**src/rtl/unidade_entrada.sv**
```systemverilog
// Input unit for the IN instruction: synchronises the board switches and the
// confirm button, debounces the button, stalls the core while IN waits for a
// press, then latches the switches and releases the stall for one cycle.
//
// Ports:
//   clock, reset        rising-edge clock, synchronous active-high reset
//   in_instr            decoder flag: current instruction is IN
//   chaves[15:0]        raw switches (asynchronous)
//   botao_confirma      raw confirm button (asynchronous, bouncy, active-high)
//   interruptores[15:0] latched switch value for the ALU-source selector
//   espera              stall request (hold PC, suppress register write)
//   valido              one-cycle pulse: interruptores captured this cycle
module unidade_entrada #(
  parameter int DEBOUNCE_CYCLES = 500000,
  parameter int CNT_W           = 20
) (
  input  logic        clock,
  input  logic        reset,
  input  logic        in_instr,
  input  logic [15:0] chaves,
  input  logic        botao_confirma,
  output logic [15:0] interruptores,
  output logic        espera,
  output logic        valido
);

  typedef enum logic [1:0] {
    IDLE       = 2'd0,
    WAIT_PRESS = 2'd1,
    CAPTURE    = 2'd2
  } state_t;

  localparam logic [CNT_W-1:0] CNT_LAST = CNT_W'(DEBOUNCE_CYCLES - 1);

  // Two-flop synchronisers
  logic [15:0] chaves_s1, chaves_s2;
  logic        btn_s1, btn_s2;

  // Debouncer
  logic             btn_db;
  logic             btn_prev;
  logic [CNT_W-1:0] cnt;
  logic             press;

  state_t state, state_next;
  logic   load_cap;

  always_ff @(posedge clock) begin
    if (reset) begin
      chaves_s1 <= '0;
      chaves_s2 <= '0;
      btn_s1    <= 1'b0;
      btn_s2    <= 1'b0;
    end else begin
      chaves_s1 <= chaves;
      chaves_s2 <= chaves_s1;
      btn_s1    <= botao_confirma;
      btn_s2    <= btn_s1;
    end
  end

  // The debounced level only flips after the synchronised button has
  // disagreed with it for DEBOUNCE_CYCLES consecutive cycles; any return to
  // agreement throws the partial count away.
  always_ff @(posedge clock) begin
    if (reset) begin
      btn_db   <= 1'b0;
      cnt      <= '0;
      btn_prev <= 1'b0;
    end else begin
      btn_prev <= btn_db;
      if (btn_s2 == btn_db) begin
        cnt <= '0;
      end else if (cnt == CNT_LAST) begin
        btn_db <= ~btn_db;
        cnt    <= '0;
      end else begin
        cnt <= cnt + 1'b1;
      end
    end
  end

  // A held button produces no new rising edge, so it cannot capture.
  assign press = btn_db & ~btn_prev;

  always_ff @(posedge clock) begin
    if (reset) begin
      state <= IDLE;
    end else begin
      state <= state_next;
    end
  end

  always_comb begin
    state_next = state;
    espera     = 1'b0;
    load_cap   = 1'b0;
    case (state)
      IDLE: begin
        // press is deliberately ignored here, even alongside in_instr
        espera = in_instr;
        if (in_instr) state_next = WAIT_PRESS;
      end
      WAIT_PRESS: begin
        espera = 1'b1;
        if (press) begin
          state_next = CAPTURE;
          load_cap   = 1'b1;
        end else if (!in_instr) begin
          state_next = IDLE;
        end
      end
      CAPTURE: begin
        state_next = IDLE;
      end
      default: begin
        state_next = IDLE;
      end
    endcase
  end

  always_ff @(posedge clock) begin
    if (reset) begin
      interruptores <= '0;
    end else if (load_cap) begin
      interruptores <= chaves_s2;
    end
  end

  assign valido = (state == CAPTURE);

endmodule

```
**config.mk**
```make
export PLATFORM = ihp-sg13g2
export DESIGN_NAME = unidade_entrada
export DESIGN_NICKNAME = d
export VERILOG_FILES = /design/src/rtl/unidade_entrada.sv
export SDC_FILE = /design/constraint.sdc
export NUM_CORES = 1
export LEC_CHECK = 0
export BUFFER_PORTS_ARGS = -buffer_cell sg13g2_buf_2
export CAP_MARGIN = 5
export CORE_MARGIN = 24
export CORE_UTILIZATION = 30
export DETAILED_ROUTE_END_ITERATION = 10
export PLACE_DENSITY = 0.56
export SKIP_CTS_REPAIR_TIMING = 1
export SYNTH_ARGS = -nofsm -noshare
export SYNTH_HDL_FRONTEND = slang
export SYNTH_SLANG_ARGS = --single-unit
```
**constraint.sdc**
```tcl
create_clock -name clock -period 2.9 [get_ports clock]
set_input_delay 0.87 -clock clock [delete_from_list [all_inputs] [get_ports clock]]
set_output_delay 0.87 -clock clock [all_outputs]
set_load 0.05 [all_outputs]
```
==> results of run 1 <==
==> report_power, final <==
group | total (uW) | internal, uW | switching (uW)
combinational | 44.5 | 19.6 | 24.9
sequential | 1410 | 1400 | 3.42
clock | 687 | 421 | 265
total | 2140 | 1840 | 293
==> stage by stage <==
step,area (sq um),total power (uW),setup slack [ns],hold slack [ns],utilization [%]
after detailed placement,6320,1460,0.863,0.248,36.6
final,6750,2140,0.859,0.257,39.1
after global routing,6750,2210,0.828,0.260,39.1
after floorplan,5970,1450,0.815,0.246,-
after CTS,6750,2160,0.860,0.257,39.1
after global placement,6320,1460,0.858,0.248,36.6
==> cell usage after synthesis (4+ instances only) <==
cell      instances  area [sq um]
a21oi_1          17           154
nor2b_1          37           336
nand2_1          36           261
nor4_1            8          87.1
nor2_1           14           102
xor2_1            5          72.6
buf_1            13          94.3
nand3_1           4          36.3
dfrbpq_1         74          3630
xnor2_1          12           174
nor3_1           15           136
inv_1             7          38.1
nand4_1           6          65.3
==> sequential cells by signal, summed over array words and instances (netlist names) <==
| name | count |
|---|---|
| chaves_s1 | 16 |
| state | 2 |
| cnt | 20 |
| interruptores | 16 |
| btn_prev | 1 |
| btn_db | 1 |
| chaves_s2 | 16 |
| btn_s2 | 1 |
| btn_s1 | 1 |
==> area by class of cell <==
class                           instances  area, sq um  share of cell area [%]
Clock buffer                           17          392                    5.81
Clock inverter                          6         32.7                   0.484
Inverter                                7         38.1                   0.565
Multi-Input combinational cell        169         1650                    24.5
Sequential cell                        74         3630                    53.7
Tie cell                               74          537                    7.96
Timing Repair Buffer                   55          466                    6.91
==> worst paths after layout <==
path | start | to | slack, ns | cells past startpoint
worst max-delay path | in_instr | espera | 0.86 | 4
worst min-delay path | chaves_s1[8] | chaves_s2[8] | 0.26 | 1
worst max register to register | cnt[7] | cnt[17] | 1.48 | 4
worst min register to register | chaves_s1[8] | chaves_s2[8] | 0.26 | 1
==> cell families after synthesis <==
family          Yosys count
xor+xnor                 17
simple gates            131
compound gates           17
other cells               1
mux                       4
buf+inv                  21
flops                    74
==> per-layer routing <==
metal | part of all wire [%] | vias up
Metal5 | 0 | -
Metal4 | 0.45 | 0
Metal3 | 45 | 8
Metal2 | 54 | 812
Metal1 | - | 1127
==> placed cells by master (no fill, tap or decap), types with 2 or more instances in the layout <==
cell type,instances
tiehi,74
buf_1,18
nand4_1,6
nor2b_1,37
buf_8,16
and4_2,2
a21oi_1,17
nor2_1,14
nor3_1,15
mux2_1,2
xnor2_1,12
inv_1,13
nor4_1,8
and3_1,2
nor4_2,2
nand3_1,4
xor2_1,5
nand2_1,36
buf_2,37
mux2_2,2
dfrbpq_1,74
==> worst register-to-register path, stage delays in order, from the launching register on <==
cell      delay (ns)
dfrbpq_1        0.23
nand4_1         0.34
nor4_2          0.35
mux2_1          0.23
nor4_1          0.13
==> impl_metrics.csv, run 1 <==
group,metric,value,unit
floorplanning,dieArea,33400,sq um
timing,hold_viol_final,0,
clocking,cts_tree,"done",
synthesis,synth.ff_latch_count,74,
global_route,busiest_layer,"Metal2",
final_layout,antenna_cells,0,
synthesis,yosysWarningCount,1,
power,p_per_area,317,nW/um^2
synthesis,synth_compound_area_share,2.83,%
critical_path,path_delay_family,"buffers and inverters",
critical_path,worstSetupStartpointType,"input port",
global_route,grt_pass1_vias,2124,
timing,skew,0.00285,ns
timing,drv_fanout,1,
floorplanning,coreArea,17300,sq um
routing,drc,0,
timing,post-route-min-period,2.04,ns
critical_path,path_max_fanout,2,
routing,metal3_length,3610,um
critical_path,crit_slowest_cell,"buf_2",
min_path,hold_path.class,"reg -> reg",
synthesis,synth_comb_area_leader,"simple AND/OR/NAND/NOR gates",
global_route,grt_max_degree,17,
power,vdd_drop_max,2.10,mV
clocking,numCtsBuffers,17,
clocking,cts-htree-levels,4,
clocking,clock_latency,0.33,ns
clocking,path_clk_slew,0.03,ns
run_status,violations,"fanout limit",
floorplanning,die_y,183,um
critical_path,arrival,1.17,ns
job,drv_cap,0,
timing,rsz0062_at_grt,"no",
place,hpwl,5950,um
synthesis,yosysSeqAreaShare,66.6,%
routing,wirelength,7960,um
timing,maxSlewHeadroom,85.3,%
routing,wl_metal4,36,um
critical_path,crit_path_end_kind,"primary output",
synthesis,ys.flop_type,"dfrbpq_1",
critical_path,cp_slowest_stage_delay,0.15,ns
critical_path,crit_chain,"buf_2 > nor2_1 > nor2_1 > buf_2",
global_route,grt_util_all_layers,3.49,%
critical_path,cp.buffers_inverters,2,
routing,viasPerCell,4.84,
timing,fmaxAchievable,0.490,GHz
synthesis,synth_xor_area_share,4.53,%
place,portBuffers,37,
synthesis,ys_types,25,
final_layout,layout.cells.non_filler,402,
routing,via_count,1947,
final_layout,drive_above_1_share,14.9,%
routing,avgRoutedWirePerCell,19.8,um
floorplanning,taps,0,
global_route,antenna_found_initial,0,
final_layout,area_delta_synth_final,23.9,%
timing,tns,0,ns
floorplanning,start_util,31.5,%
synthesis,synthCells,265,
clocking,clock-root-buffer,"buf_4",
global_route,use_metal2,8.43,%
routing,wl_metal2,4320,um
global_route,grtUsagemetal3,5.79,%
global_route,grt_pass1_wl,12900,um
global_route,grt_use_metal4,0,%
floorplanning,num_io_pins,38,
place,gp_congestion,0.486,
routing,ant_nets,0,
synthesis,synth_area_per_cell,20.5,sq um
critical_path,critical_path_class,"in -> out",
run_status,status,"finished, violations left",
synthesis,muxShareOfSynthArea,1.40,%
final_layout,fin_nets,418,
clocking,cts_num_sinks,74,
timing,drv_slew,0,
synthesis,syn-cell-area,5440,sq um
place,dpl.cell_count,379,
timing,setup_viol,0,
routing,dr.pass1.iters,4,
final_layout,n_fill_cell,1088,
timing,min_period_over_period,70.4,%
power,leakage,0.682,uW
floorplanning,rows,34,
timing,worst_pin_slew,0.370,ns
clocking,cts_buffer_depth,2,
critical_path,required,2.03,ns
floorplanning,die_w,183,um
routing,drt_iter0_drc,58,
synthesis,synth-simple-area-share,21.6,%
global_route,grt-ovfl-total,0,
Power figures use the tool's default switching activity.
==> inputs of run 2 (changes only) <==
--- a/config.mk
+++ b/config.mk
@@ -10,7 +10,7 @@
 export CORE_MARGIN = 24
 export CORE_UTILIZATION = 30
 export DETAILED_ROUTE_END_ITERATION = 10
-export PLACE_DENSITY = 0.56
+export PLACE_DENSITY = 0.58
 export SKIP_CTS_REPAIR_TIMING = 1
 export SYNTH_ARGS = -nofsm -noshare
 export SYNTH_HDL_FRONTEND = slang
==> constraint.sdc (replaced) <==
create_clock -name clock -period 1.8 [get_ports clock]
set_input_delay 0.54 -clock clock [delete_from_list [all_inputs] [get_ports clock]]
set_output_delay 0.54 -clock clock [all_outputs]
set_load 0.05 [all_outputs]
==> impl_metrics.csv, run 2 (synthesized netlist as in run 1, its figures left out) <==
group,metric,value,unit
power,comb_power_share,2.1,%
power,intPower,2970,uW
timing,rsz0062_at_grt,"no",
final_layout,drive_above_1_share,14.8,%
floorplanning,rows,34,
critical_path,path_max_fanout,8,
clocking,cts_tree,"done",
place,hpwl,5850,um
final_layout,regMostFlops,"cnt",
timing,post-route-min-period,1.43,ns
power,vdd_drop_max,7.71,mV
timing,maxSlewHeadroom,84.7,%
timing,worst_pin_slew,0.383,ns
critical_path,critical_path_class,"reg -> reg",
timing,min_period_over_period,79.5,%
critical_path,crit_path_end_kind,"flop",
routing,dr.pass1.iters,4,
timing,drv_slew,0,
floorplanning,taps,0,
min_path,hold_path.class,"reg -> reg",
timing,hold_viol_final,0,
final_layout,final_util,39.2,%
routing,metal3_length,3500,um
floorplanning,dieArea,33400,sq um
global_route,antenna_found_initial,0,
critical_path,path_delay_family,"simple AND/OR/NAND/NOR gates",
global_route,grt-ovfl-total,0,
routing,wl_metal4,30,um
place,portBuffers,37,
final_layout,fin_nets,421,
timing,skew,0.00664,ns
power,leakage,0.682,uW
critical_path,crit_slowest_cell,"nor4_2",
floorplanning,die_w,183,um
critical_path,arrival,1.64,ns
routing,wl_metal2,4130,um
floorplanning,num_io_pins,38,
clocking,cts_buffer_depth,2,
power,finalPower,3440,uW
timing,setup_viol,0,
run_status,status,"finished, violations left",
critical_path,crit_chain,"and4_2 > nand4_1 > nor4_2 > buf_1 > mux2_2",
clocking,path_clk_slew,0.03,ns
power,power_frac_seq,65.9,%
place,pre_cts_ws,0.383,ns
final_layout,layout_common_cells,"dfrbpq_1, tiehi, nor2b_1, buf_2, nand2_1",
clocking,clock_latency,0.33,ns
power,p_per_area,508,nW/um^2
routing,viasPerCell,4.77,
global_route,grt_pass1_vias,2142,
critical_path,required,2.01,ns
power,swShare,13.6,%
final_layout,area_delta_synth_final,24.3,%
global_route,grt_pass1_wl,12600,um
job,drv_cap,0,
routing,ant_nets,0,
final_layout,largest_reg_flops,20,
clocking,cts-htree-levels,4,
power,netSwitchingPower,466,uW
global_route,grt_max_degree,17,
floorplanning,start_util,31.5,%
critical_path,worstSetupStartpointType,"flop",
clocking,cts_num_sinks,74,
critical_path,cp_slowest_stage_delay,0.37,ns
clocking,clock-root-buffer,"buf_4",
routing,via_count,1932,
floorplanning,coreArea,17300,sq um
place,gp_congestion,0.485,
routing,avgRoutedWirePerCell,18.9,um
critical_path,cp.buffers_inverters,1,
global_route,grt_util_all_layers,3.38,%
timing,setup_slack,0.370,ns
clocking,numCtsBuffers,17,
routing,wirelength,7660,um
timing,drv_fanout,1,
power,p_clk_share,32.0,%
floorplanning,die_y,183,um
run_status,violations,"fanout limit",
routing,drt_iter0_drc,87,
place,place_area,6340,sq um
final_layout,stdcell_area,6770,sq um
timing,tns,0,ns
timing,fmaxAchievable,0.699,GHz
routing,drc,0,
final_layout,antenna_cells,0,
run 2: changes by cell type in the layout (fill, tap and decap cells not counted), sizes merged:
cell,delta
buf,+3
run 2: worst register-to-register path, stage delays in order, from the launching register on:
cell,delay (ns)
dfrbpq_1,0.24
and4_2,0.22
nand4_1,0.14
nor4_2,0.37
buf_1,0.16
mux2_2,0.18
run 2: metrics by stage:
stage	hold slack [ns]	std cells
floorplan	0.246	338
global placement	0.249	382
detailed placement	0.249	382
CTS	0.258	405
global route	0.266	405
finish	0.257	405
run 2: worst paths after layout:
path	start	to	slack [ns]	cells after the start
hold reg to reg	chaves_s1[3]	chaves_s2[3]	0.26	1
hold / removal	chaves_s1[3]	chaves_s2[3]	0.26	1
setup reg to reg	cnt[15]	btn_db	0.37	5
setup / recovery	cnt[15]	btn_db	0.37	5
run 2: layout make-up:
cell class                      instances  area [sq um]
Clock inverter                          6          32.7
Tie cell                               74           537
Fill cell                            1079         10500
Inverter                                7          38.1
Sequential cell                        74          3630
Clock buffer                           17           392
Multi-Input combinational cell        169          1650
Timing Repair Buffer                   58           488
run 2: per-layer routing:
| layer | vias up | global-route usage [%] | share of wire [%] |
|---|---|---|---|
| Metal2 | 791 | 8.30 | 54 |
| Metal3 | 6 | 5.52 | 46 |
| Metal4 | 0 | 0 | 0.39 |
| Metal5 | - | 0 | 0 |
| Metal1 | 1135 | - | - |
run 2: power by group through the flow:
stage	clock network [uW]	logic, uW	registers [uW]
final	1100	71.6	2270
after global routing	1210	82.7	2270
after CTS	1130	71.2	2260
after detailed placement	0	71.1	2290
after global placement	0	70.6	2290
after floorplan	0	48.3	2290
==> inputs of run 3 (changes only) <==
==> constraint.sdc (replaced) <==
create_clock -name clock -period 1.2 [get_ports clock]
set_input_delay 0.36 -clock clock [delete_from_list [all_inputs] [get_ports clock]]
set_output_delay 0.36 -clock clock [all_outputs]
set_load 0.05 [all_outputs]
==> impl_metrics.csv, run 3 (synthesized netlist as in run 1, its figures left out) <==
group,metric,value,unit
critical_path,critical_path_class,"reg -> out",
routing,via_count,1993,
final_layout,layout.cells.non_filler,422,
routing,metal3_length,3340,um
timing,rsz0062_at_grt,"yes",
run_status,violations,"fanout limit",
final_layout,fin_nets,438,
timing,drv_fanout,1,
clocking,clock_latency,0.33,ns
timing,drv_slew,0,
place,gp_congestion,0.484,
final_layout,n_fill_cell,1101,
global_route,grt_use_metal4,0,%
critical_path,arrival,0.78,ns
floorplanning,die_w,183,um
global_route,grt_util_all_layers,3.56,%
final_layout,final_common_cell,"tiehi",
floorplanning,die_y,183,um
timing,worst_pin_slew,0.229,ns
routing,dr.pass1.iters,4,
floorplanning,start_util,31.5,%
global_route,antenna_found_initial,0,
power,p_per_area,745,nW/um^2
global_route,grt_pass1_wl,13000,um
clocking,cts-htree-levels,4,
routing,viasPerCell,4.72,
critical_path,path_max_fanout,5,
routing,wl_metal2,4620,um
final_layout,stdcell_area,6950,sq um
routing,ant_nets,0,
critical_path,required,0.84,ns
floorplanning,num_io_pins,38,
final_layout,area_delta_synth_final,27.7,%
routing,drt_iter0_drc,43,
timing,fmaxAchievable,0.876,GHz
routing,drc,0,
final_layout,regMostFlops,"cnt",
global_route,use_metal2,9.38,%
power,vdd_drop_max,7.78,mV
job,drv_cap,0,
routing,avgRoutedWirePerCell,19.0,um
critical_path,reg2reg_slack,0.07,ns
clocking,cts_tree,"done",
routing,wl_metal4,75,um
run_status,status,"finished, violations left",
critical_path,worstSetupStartpointType,"flop",
critical_path,crit_path_end_kind,"primary output",
min_path,hold_path.class,"in -> reg",
place,dpl.cell_count,393,
clocking,cts_buffer_depth,2,
clocking,numCtsBuffers,17,
place,place_area,6440,sq um
global_route,grtUsagemetal3,5.30,%
final_layout,largest_reg_flops,20,
clocking,cts_num_sinks,74,
timing,hold_viol_final,0,
power,leakage,0.670,uW
floorplanning,coreArea,17300,sq um
timing,skew,0.00295,ns
place,portBuffers,37,
floorplanning,dieArea,33400,sq um
place,hpwl,6150,um
final_layout,antenna_cells,0,
global_route,grt-ovfl-total,0,
clocking,path_clk_slew,0.03,ns
routing,wirelength,8030,um
timing,maxSlewHeadroom,90.8,%
timing,setup_slack,0.0586,ns
floorplanning,taps,0,
global_route,grt_pass1_vias,2103,
floorplanning,rows,34,
global_route,grt_max_degree,17,
timing,post-route-min-period,1.14,ns
final_layout,layout_common_cells,"tiehi, dfrbpq_1, buf_2, nor2b_1, nand2_1",
global_route,busiest_layer,"Metal2",
place,pre_cts_ws,0.00105,ns
timing,setup_viol,0,
clocking,clock-root-buffer,"buf_4",
timing,min_period_over_period,95.1,%
final_layout,drive_above_1_share,17.3,%
## run 3: final cells by class
type	instances	area, sq um	area share, %
clock buffer	17	392	5.64
clock inverter	6	32.7	0.470
inverter	7	38.1	0.548
multi-input combinational	169	1670	24.0
sequential	74	3630	52.3
tie	74	537	7.73
timing repair buffer	75	650	9.34
## run 3: path summary, 6_finish.rpt
path	cells after the start	to	from
min reg2reg	1	chaves_s2[1]	chaves_s1[1]
min	2	btn_s1	botao_confirma
max	2	valido	state[1]
max reg2reg	6	cnt[19]	cnt[3]
## run 3: metrics by stage
step | setup TNS, ns | power (uW) | hold slack (ns) | util, %
2_1_floorplan | 0 | 3500 | 0.246 | -
3_3_place_gp | 0 | 3540 | 0.248 | 37.3
3_5_place_dp | 0 | 3540 | 0.248 | 37.3
4_1_cts | -0.0706 | 5230 | 0.160 | 39.7
5_1_grt | -0.0212 | 5350 | 0.148 | 40.2
6_report | 0 | 5180 | 0.179 | 40.2
## run 3: report_power, final
part,total [uW],switching [uW],internal (uW)
sequential,3400,7.58,3390
clock,1670,650,1020
combinational,113,60.9,51.7
## run 3: worst max-delay path: stages (launching register included)
cell and delay (ns):
dfrbpq_2 0.20, nor2b_1 0.11, buf_4 0.14
## run 3: routing by layer
layer   up-vias  share of wire, %
Metal4        0              0.93
Metal3       10                42
Metal1     1174                 -
Metal2      809                57
Metal5        -                 0
